==> src/rtl/rd_addr_sequencer.sv <==
// Register-number / bit-index read address sequencer for the IIC slave read path.
// Optional feature: define RD_AUTOINC_EN to auto-increment regnum (with wrap) after each master ACK.
module rd_addr_sequencer #(
  parameter int REG_NUM = 16
) (
  input  logic       SYS_CLK,
  input  logic       SYS_NRST,
  input  logic       rd_start_i,
  input  logic [3:0] start_regnum_i,
  input  logic       bit_adv_i,
  input  logic       ack_valid_i,
  input  logic       ack_i,
  input  logic       rd_stop_i,
  output logic       raddr_rst_o,
  output logic [3:0] ctrl_regnum_sel_o,
  output logic [2:0] ctrl_regbit_sel_o,
  output logic       busy_o,
  output logic       byte_done_o
);

  typedef enum logic [1:0] {IDLE, SHIFT, ACK_WAIT} state_t;

  localparam logic [4:0] REG_LIMIT = 5'(REG_NUM);

  state_t     state;
  logic [3:0] start_reg;
  logic [3:0] next_regnum;

  // Out-of-range start registers fall back to register 0.
  always_comb begin
    start_reg = start_regnum_i;
    if ({1'b0, start_regnum_i} >= REG_LIMIT) start_reg = 4'd0;
  end

`ifdef RD_AUTOINC_EN
  localparam logic [3:0] LAST_REG = 4'(REG_NUM - 1);

  always_comb begin
    next_regnum = ctrl_regnum_sel_o + 4'd1;
    if (ctrl_regnum_sel_o == LAST_REG) next_regnum = 4'd0;
  end
`else
  always_comb begin
    next_regnum = ctrl_regnum_sel_o;
  end
`endif

  always_ff @(posedge SYS_CLK or negedge SYS_NRST) begin
    if (!SYS_NRST) begin
      state             <= IDLE;
      raddr_rst_o       <= 1'b1;
      ctrl_regnum_sel_o <= 4'd0;
      ctrl_regbit_sel_o <= 3'd7;
      busy_o            <= 1'b0;
      byte_done_o       <= 1'b0;
    end else begin
      byte_done_o <= 1'b0;
      if (rd_stop_i) begin
        state             <= IDLE;
        raddr_rst_o       <= 1'b1;
        ctrl_regbit_sel_o <= 3'd7;
        busy_o            <= 1'b0;
      end else if (rd_start_i) begin
        state             <= SHIFT;
        raddr_rst_o       <= 1'b0;
        ctrl_regnum_sel_o <= start_reg;
        ctrl_regbit_sel_o <= 3'd7;
        busy_o            <= 1'b1;
      end else begin
        case (state)
          SHIFT: begin
            if (bit_adv_i) begin
              if (ctrl_regbit_sel_o != 3'd0) begin
                ctrl_regbit_sel_o <= ctrl_regbit_sel_o - 3'd1;
              end else begin
                state       <= ACK_WAIT;
                byte_done_o <= 1'b1;
              end
            end
          end
          // Bit advances are ignored here; only the master's ACK slot moves us on.
          ACK_WAIT: begin
            if (ack_valid_i) begin
              ctrl_regbit_sel_o <= 3'd7;
              if (ack_i) begin
                state             <= SHIFT;
                ctrl_regnum_sel_o <= next_regnum;
              end else begin
                state       <= IDLE;
                raddr_rst_o <= 1'b1;
                busy_o      <= 1'b0;
              end
            end
          end
          default: ;
        endcase
      end
    end
  end

endmodule

==> config.mk <==
export PLATFORM = asap7
export DESIGN_NAME = rd_addr_sequencer
export DESIGN_NICKNAME = d
export VERILOG_FILES = /design/src/rtl/rd_addr_sequencer.sv
export SDC_FILE = /design/constraint.sdc
export NUM_CORES = 1
export LEC_CHECK = 0
export BUFFER_PORTS_ARGS = -buffer_cell BUFx2_ASAP7_75t_R
export CAP_MARGIN = 15
export CORE_MARGIN = 2
export CORE_UTILIZATION = 55
export CORNER = BC
export DETAILED_ROUTE_END_ITERATION = 6
export PLACE_DENSITY = 0.95
export SLEW_MARGIN = 10
export SYNTH_ARGS = -nofsm -noshare
export SYNTH_HDL_FRONTEND = slang
export SYNTH_SLANG_ARGS = --single-unit
export TNS_END_PERCENT = 100
==> constraint.sdc <==
# times in ps, capacitances in fF
create_clock -name SYS_CLK -period 410 [get_ports SYS_CLK]
set_clock_uncertainty 20 [all_clocks]
set_input_delay 20.5 -clock SYS_CLK [delete_from_list [all_inputs] [get_ports SYS_CLK]]
set_output_delay 20.5 -clock SYS_CLK [all_outputs]
set_load 5 [all_outputs]
==> metrics.txt, run 1 <==
M2 Wirelength=roughly 74 um; RD Place Congestion=0.502; routed wl M4=between 20 and 25 um; asr flop ratio synth=100%; routed wire length=229 um; nature of the critical path endpoint=flip-flop; GR Layer Usage M3=~8.5%; Sink Count=12; clk buf depth=2; Synth Instances=73; top-count cell post-synth=INVx1; Synth top cells by count=14 x INVx1, 12 x DFFASRHQNx1, 5 x AO21x1, 5 x NOR2x1; initial cell density of the core=between 50% and 60%; crit share post-route=44.1%; post-route minimum period=around 180 ps; Startpoint Class=flip-flop; grt total ovfl=0; vias per cell=5.57; die height=roughly 8 um; final hold viol count=0; Global Route Usage Sum=4.31%; hold wc startpoint=ack_valid_i; area of the die=67.6 um^2; Core Area=between 15 and 20 um^2; post-synthesis cell area=between 9 and 10 um^2; post-synth top area cell=DFFASRHQNx1; drt initial violations=36; dpl hpwl=roughly 160 um; number of buffers created by CTS=3; Peak VDD IR=approximately 0.0030 V; M2 Track Usage GR=8.48%; Syn. warnings=1; Leak=6.98 nW; share of cells above drive strength 1=about 45%; Syn Area/Cell=approximately 0.13 um^2; outcome=completed; RSZ-0062 raised after global routing=false; Routed Antenna Nets=0; DRT Pass-1 Iters=2; CP Class=flip-flop to flip-flop; WL M3=around 110 um; GR peak layer=M3; htree depth=1; critical-path maximum fanout=7; post-cts sizing count=0; vias in the first global route=~770; Ports=21; crit path from=state[0]; setup tns final=0 ps; Cell variety after synth=24; vias=about 840; Top FF cell, synth=DFFASRHQNx1; largest net degree at the start of global routing=13; Post-DP Area=12.3 um^2; Max Cap Viol=0; WP data arrival=179 ps; Inserted Diodes=0; Final Max Tran Viols=0; Rel. slew slack=between 80 and 90%; Final #Nets=approximately 130; final setup violation count=0; worst slew pin tran=around 55 ps; top area cells in the synthesized netlist=DFFASRHQNx1 46%, INVx1 6.2%, AO21x1 4.5%; Yosys top cell area share=46.4%; Worst Hold Class=input port to flip-flop; WL/cell=1.53 um; first-pass GRT wire length=~370 um; register bit total from synthesis=12; # rows=15; clock-pin slew on the worst setup and hold paths=about 17 ps; sequential-to-total area share from yosys stat=a little under half; worst r2r src=state[0]; CTS root buf=BUFx2; P&R area growth vs syn=40.6%; fmax=roughly 5.5 GHz; CTS tree=done; DRC violations left=0; P per Cell Area=7370 nW/um^2; Clock Latency Late Sink=31 ps; IO buf count=20; M4 Usage GRT=between 1 and 1.5%; Final Instance Area=roughly 14 um^2; Die Width=approximately 8.2 um; Crit path required time=about 400 ps
==> cell usage in the layout, fill, tap and decap left out <==
cell type	count
BUFx2	38
INVx1	14
DFFASRHQNx1	12
TIEHIx1	12
NOR2x1	5
AO21x1	5
AND3x1	4
OA21x2	4
NAND2x1	4
AO32x1	3
AND3x2	2
AND2x2	2
AOI21x1	2
AOI22x1	2
OA211x2	2
INVx4	1
OR3x2	1
INVx2	1
OR3x1	1
AND4x2	1
OR2x2	1
NAND3x1	1
AND5x1	1
BUFx8	1
==> report_power, final <==
group / switching, W / internal, W / total, W
clock: 0.0000154 / 0.0000207 / 0.0000362
sequential: 0.00000255 / 0.0000370 / 0.0000395
combinational: 0.0000147 / 0.0000113 / 0.0000259
==> worst max-delay path, cell delays in order (launching register included) <==
cell         delay [ps]
DFFASRHQNx1          58
INVx4                12
OR3x2                31
OA21x2               22
AOI21x1               9
BUFx2                15
==> routing by layer <==
metal / vias to the layer above / part of all wire (%)
M5: 0 / 7.4
M2: 420 / 32
M3: 76 / 49
M4: 17 / 10
M1: 322 / -
M7: - / 0
M6: 0 / 0
==> final cells by class <==
type | count | area [um^2]
Tap cell | 30 | 0.875
Multi-Input combinational cell | 41 | 4.14
Tie cell | 12 | 0.525
Clock buffer | 4 | 0.394
Timing Repair Buffer | 35 | 2.55
Fill cell | 79 | 3.05
Sequential cell | 12 | 4.55
Inverter | 16 | 0.758
==> worst paths after layout <==
kind,to,slack [ps],cells past startpoint
min in group asynchronous,ctrl_regnum_sel_o[0],6,4
setup / recovery,raddr_rst_o,229,5
hold / removal,state[1],5,4
max in group asynchronous,ctrl_regbit_sel_o[0],338,4
setup reg to reg,raddr_rst_o,229,5
hold reg to reg,busy_o,29,2
==> logic make-up after synthesis <==
| group | share of synthesized area (%) |
|---|---|
| other | 0.446 |
| and+or+nand+nor | 22.3 |
| buffers and inverters | 11.0 |
| AOI/OAI and AO/OA | 19.9 |
| DFF | 46.4 |
==> through the flow <==
stage | cells | util [%] | hold WS (ps) | power [W] | worst slack [ps]
after floorplan | 84 | - | -25.3 | 0.0000560 | 247
after global placement | 131 | 73.1 | 5.12 | 0.0000624 | 244
after detailed placement | 131 | 73.1 | 5.09 | 0.0000628 | 241
after CTS | 150 | 81.9 | 3.85 | 0.000101 | 232
after global routing | 150 | 81.9 | 3.65 | 0.000104 | 226
final | 150 | 81.9 | 5.17 | 0.000102 | 229
==> registers in the layout (all words and copies together) (netlist names) <==
signal	flops
raddr_rst_o	1
busy_o	1
byte_done_o	1
state	2
ctrl_regbit_sel_o	3
ctrl_regnum_sel_o	4
==> repair_timing <==
item                                   in CTS  in global routing
setup buffers                               0                  0
hold buffers                               15                  0
endpoints found under the hold margin      21                  0
(Power assumes the default switching activity.)
==> run 2: changes to the inputs <==
- ABC_AREA: default -> 1
- CORE_UTILIZATION: 55 -> 54
- PLACE_DENSITY: 0.95 -> 0.91
- clock period: 410 -> 180 ps (I/O delays scaled with it)
==> metrics.txt, run 2 <==
Die Width=8.82 um; worst r2r src=state[0]; crit path from=state[0]; htree depth=1; Global Route Usage Sum=between 5 and 6%; dpl hpwl=a little over 200 um; P&R area growth vs syn=45.4%; fmax=5.33 GHz; first-pass GRT wire length=506 um; Non-Filler Instances=191; crit-path cells=INVx2 > NAND2x2 > NOR2x1 > NAND2x1 > NAND2x2 > NOR3x1 > NOR2x2; PnR Total Power=between 0.0002 and 0.0003 W; critical-path maximum fanout=3; commonest non-fill, non-tap cells in the layout=50 x BUFx2, 15 x INVx1, 12 x DFFASRHQNx1, 12 x TIEHIx1; CP peak stage delay=56 ps; DRC violations left=0; Syn Area/Cell=roughly 0.14 um^2; top-count cell post-synth=INVx1; largest net degree at the start of global routing=13; nature of the critical path endpoint=flip-flop; clk buf depth=2; crit share post-route=104%; top area cells in the synthesized netlist=DFFASRHQNx1 36%, AOI21x1 7.5%, NAND2x2 7.0%; Sink Count=12; Worst Hold Class=input port to flip-flop; Inserted Diodes=0; Crit path required time=around 180 ps; area occupied by multi-input gates=between 6 and 7 um^2; Synth Instances=91; Worst path slowest cell=DFFASRHQNx1; Peak VDD IR=approximately 0.0061 V; Startpoint Class=flip-flop; RD Place Congestion=approximately 0.47; post-synthesis cell area=~13 um^2; WL/cell=about 1.6 um; largest reg by FF count=ctrl_regnum_sel_o; register bit total from synthesis=12; # placed instances=between 150 and 200; die height=about 8.8 um; Post-DP Area=about 16 um^2; commonest non-fill, non-tap cell in the layout=BUFx2; setup tns final=-33.3 ps; routed wire length=306 um; Routed Antenna Nets=0; Ports=21; Leak=9.72 nW; # Post-CTS Setup Buffers=0; Top FF cell, synth=DFFASRHQNx1; IO buf count=20; Largest register FFs=4; grt total ovfl=0; CP most frequent cell=NAND2x2; post-synth top area cell=DFFASRHQNx1; clock-pin slew on the worst setup and hold paths=15 ps; initial cell density of the core=between 50 and 60%; Yosys top cell area share=36.3%; post-route minimum period=approximately 190 ps; CP Class=flip-flop to flip-flop; biggest regs=ctrl_regnum_sel_o: 4 flops, ctrl_regbit_sel_o: 3 flops, state: 2 flops; PnR worst setup slack=-7.59 ps; filler cell count=about 90; vias in the first global route=about 1000; outcome=complete, but fails checks; hold wc startpoint=rd_stop_i; Synth top cells by count=16 x INVx1, 12 x DFFASRHQNx1, 9 x NAND2x1; Final #Nets=between 150 and 200; share of cells above drive strength 1=between 40 and 50%; Final Util=83.5%; DRT Pass-1 Iters=2; Cell variety after synth=18; Clock Latency Late Sink=slightly above 30 ps; worst slew pin tran=43.2 ps; Final Max Tran Viols=0; drt initial violations=8; vias per cell=~5.4; area of the die=77.7 um^2; vias=around 1000; number of buffers created by CTS=3; sequential-to-total area share from yosys stat=between 30 and 40%; Rel. slew slack=between 80% and 90%; # rows=17; failing checks=setup timing; Syn. warnings=1; final hold viol count=0; Seq. cell area=4.55 um^2; P per Cell Area=around 15000 nW/um^2; Max Cap Viol=0; CTS tree=done; Core Area=21.8 um^2; asr flop ratio synth=100%; WP data arrival=~190 ps; Final Instance Area=~18 um^2; CTS root buf=BUFx2; final setup violation count=5; RSZ-0062 raised after global routing=true
## run 2: cell count changes after synthesis, moves of 3 or more
cell and change:
NAND2x2 +6, NOR3x1 +5, AOI21x1 +6, OA21x2 -4
NAND2x1 +5, AO32x1 -3, NOR2x2 +6
## run 2: worst max-delay path: cells and delay by family (launching register included)
kind	cells	cell delay (ps)
AND/OR/NAND/NOR	6	77
flip-flops	1	56
buffers and inverters	1	20
## run 2: timing repair
| item | CTS | global route |
|---|---|---|
| pin swaps | 2 | 3 |
| gates resized for setup | 3 | 1 |
| setup endpoints to repair | 5 | 5 |
| hold buffers | 27 | 0 |
| endpoints found under the hold margin | 21 | 0 |
## run 2: stage by stage
step	hold slack, ps	setup slack, ps
3_5_place_dp	-6.39	-3.19
5_1_grt	3.65	-11.6
4_1_cts	0.922	-3.53
6_report	4.23	-7.59
3_3_place_gp	-6.36	0.524
2_1_floorplan	-36.8	-2.64
## run 2: layer usage
layer | up-vias | wire, um | global-route usage [%]
M7 | - | 0 | 0
M4 | 20 | 24 | 1.73
M3 | 68 | 165 | 11.8
M2 | 544 | 88 | 8.75
M5 | 0 | 27 | 3.19
M6 | 0 | 0 | 0
M1 | 398 | - | -
## run 2: where the power goes
part | switching (W) | total [W] | leakage, nW | internal [W]
combinational | 0.0000696 | 0.000117 | 8.19 | 0.0000473
sequential | 0.00000597 | 0.0000959 | 1.40 | 0.0000899
clock | 0.0000316 | 0.0000541 | 0.130 | 0.0000225
total | 0.000107 | 0.000267 | 9.72 | 0.000160
## run 2: cell families (layout without fill, tap and decap cells)
group,Yosys count,count (layout),share of synthesized area [%]
XOR/XNOR,1,1,1.28
other,1,12,0.349
flip-flops,12,12,36.3
AND/OR/NAND/NOR,41,41,40.5
buffers and inverters,21,76,8.96
AO/OA/AOI/OAI,15,15,12.6
## run 2: worst paths after layout
check | endpoint | slack, ps | cells after the start
worst max-delay path | ctrl_regbit_sel_o[0] | -8 | 7
worst min-delay path | state[1] | 4 | 5
worst max register to register | ctrl_regbit_sel_o[0] | -8 | 7
worst min register to register | busy_o | 28 | 2
min in group asynchronous | ctrl_regnum_sel_o[0] | 5 | 5
max in group asynchronous | ctrl_regbit_sel_o[2] | 108 | 5
## run 2: area by class of cell
| type | instances | share of cell area, % |
|---|---|---|
| Sequential cell | 12 | 25.0 |
| Clock buffer | 3 | 1.20 |
| Inverter | 20 | 5.44 |
| Tie cell | 12 | 2.88 |
| Timing Repair Buffer | 53 | 21.7 |
| Tap cell | 34 | 5.44 |
| Multi-Input combinational cell | 57 | 38.4 |
==> run 3: changes to the inputs <==
- BUFFER_PORTS_ARGS: -buffer_cell BUFx2_ASAP7_75t_R -> -buffer_cell BUFx4_ASAP7_75t_R
==> metrics.txt, run 3 (synthesis gave the netlist of run 2 again) <==
outcome=complete, but fails checks; failing checks=setup timing; M2 Wirelength=87 um; commonest non-fill, non-tap cell in the layout=BUFx2; RD Place Congestion=0.473; biggest regs=ctrl_regnum_sel_o: 4 flops, ctrl_regbit_sel_o: 3 flops, state: 2 flops; # placed instances=~160; Final Instance Area=between 15 and 20 um^2; share of cells above drive strength 1=48.4%; IO buf count=20; area of the die=a little under 80 um^2; Comb power frac=42.1%; Peak VDD IR=~0.0075 V; Non-Filler Instances=between 150 and 200; M4 Usage GRT=~1.9%; M2 Track Usage GR=~8.6%; fmax=between 5 and 6 GHz; hold path cells=5; commonest non-fill, non-tap cells in the layout=29 x BUFx2, 20 x BUFx4, 16 x INVx1; WL M3=175 um; final setup violation count=3; reg2reg end=ctrl_regbit_sel_o[2]; sequential power share=between 30% and 40%; # rows=17; Sink Count=12; worst slew pin tran=44.7 ps; clock-pin slew on the worst setup and hold paths=16 ps; Inserted Diodes=0; htree depth=1; PnR Total Power=about 0.00030 W; clk buf depth=2; reg-to-reg setup timing slack=-5 ps; Final Max Tran Viols=0; DRT Pass-1 Iters=2; Die Width=roughly 9 um; Routed Antenna Nets=0; Crit path required time=roughly 180 ps; vias in the first global route=1072; crit share post-route=103%; crit path from=state[0]; GR Layer Usage M3=around an eighth; filler cell count=slightly below 90; CP Class=flip-flop to flip-flop; P per Cell Area=approximately 16000 nW/um^2; critical-path maximum fanout=4; WL/cell=approximately 1.6 um; Post-DP Area=16.4 um^2; Rel. slew slack=86.0%; dpl hpwl=212 um; largest reg by FF count=ctrl_regnum_sel_o; nature of the critical path endpoint=flip-flop; first-pass GRT wire length=about 510 um; Ports=21; routed wl M4=around 28 um; Clock Latency Late Sink=30 ps; CTS root buf=BUFx2; PnR worst setup slack=-4.73 ps; Worst Hold Class=input port to flip-flop; worst r2r src=state[0]; WHS Endpoint=state[1]; drt initial violations=2; Leak=between 10 and 15 nW; Clock power frac=a little over a quarter; P&R area growth vs syn=51.2%; Largest register FFs=4; grt total ovfl=0; final hold viol count=0; Max Cap Viol=0; Final #Nets=approximately 170; vias per cell=~5.4; post-route minimum period=185 ps; GR peak layer=M3; die height=just under 9 um; routed wire length=~310 um; Startpoint Class=flip-flop; Cell Int Power=between 0.00015 and 0.0002 W; CTS tree=done; switching share of power=35.8%; initial cell density of the core=between 50% and 60%; vias=between 1000 and 1500; hold wc startpoint=rd_stop_i; setup tns final=-11.0 ps; number of buffers created by CTS=3; WP data arrival=around 180 ps; largest net degree at the start of global routing=13; Global Route Usage Sum=about 5%; Switch Pwr=between 0.0001 and 0.00015 W; Reg2Reg Depth=7; RSZ-0062 raised after global routing=true; DRC violations left=0; final hold slack=slightly above 5 ps; Core Area=21.8 um^2
-- run 3: cell count changes in the layout (fill, tap and decap cells not counted), moves of 2 or more --
cell / previous run / this run
BUFx2: 50 / 29
BUFx3: 6 / 8
BUFx4: 0 / 20
NAND2x1: 7 / 9
NAND2x2: 8 / 6
-- run 3: timing repair --
action,4_1_cts,5_1_grt
setup endpoints to repair,5,5
resized for setup,1,0
hold buffers,26,0
pin swaps,5,3
setup buffers,2,0
endpoints found under the hold margin,19,0
-- run 3: per-stage QoR --
stage	utilization [%]	setup WS [ps]
6_report	86.8	-4.73
5_1_grt	86.8	-8.01
4_1_cts	86.8	-1.21
3_5_place_dp	75.3	-2.92
3_3_place_gp	75.3	0.424
2_1_floorplan	-	-2.64
-- run 3: worst max-delay path, cell delays in order (launching register included) --
cell         delay (ps)
DFFASRHQNx1          51
BUFx3                19
NOR2x2               14
NAND2x1              12
NOR2x1               10
NOR2x1               19
AOI21x1              16
NOR2x2                9
-- run 3: worst max-delay path by stage --
| stage | endpoint | slack, ps |
|---|---|---|
| floorplan | ctrl_regbit_sel_o[0] | -3 |
| global placement | ctrl_regbit_sel_o[0] | 0.4 |
| detailed placement | ctrl_regbit_sel_o[0] | -3 |
| CTS | ctrl_regbit_sel_o[1] | -1 |
| global route | ctrl_regbit_sel_o[2] | -8 |
| finish | ctrl_regbit_sel_o[2] | -5 |
-- run 3: power by group through the flow --
stage	clock network [W]	logic (W)	registers [W]
after floorplan	0	0.0000688	0.0000995
after global placement	0	0.000104	0.0000974
after detailed placement	0	0.000106	0.0000976
after CTS	0.0000805	0.000126	0.0000949
after global routing	0.0000860	0.000132	0.0000954
final	0.0000800	0.000127	0.0000953
-- run 3: final cells by class --
class | instances | area [um^2] | area share [%]
multi-input cells | 57 | 6.87 | 36.3
repair buffers | 54 | 4.64 | 24.5
clock buffers | 4 | 0.394 | 2.08
flip-flops and latches | 12 | 4.55 | 24.0
inverters | 20 | 0.977 | 5.16
well taps | 34 | 0.991 | 5.23
tie cells | 12 | 0.525 | 2.77
-- run 3: routing by layer --
layer	up-vias	part of all wire, %
M7	-	0
M5	0	5.8
M6	0	0
M2	555	28
M4	19	9.1
M1	401	-
M3	71	57
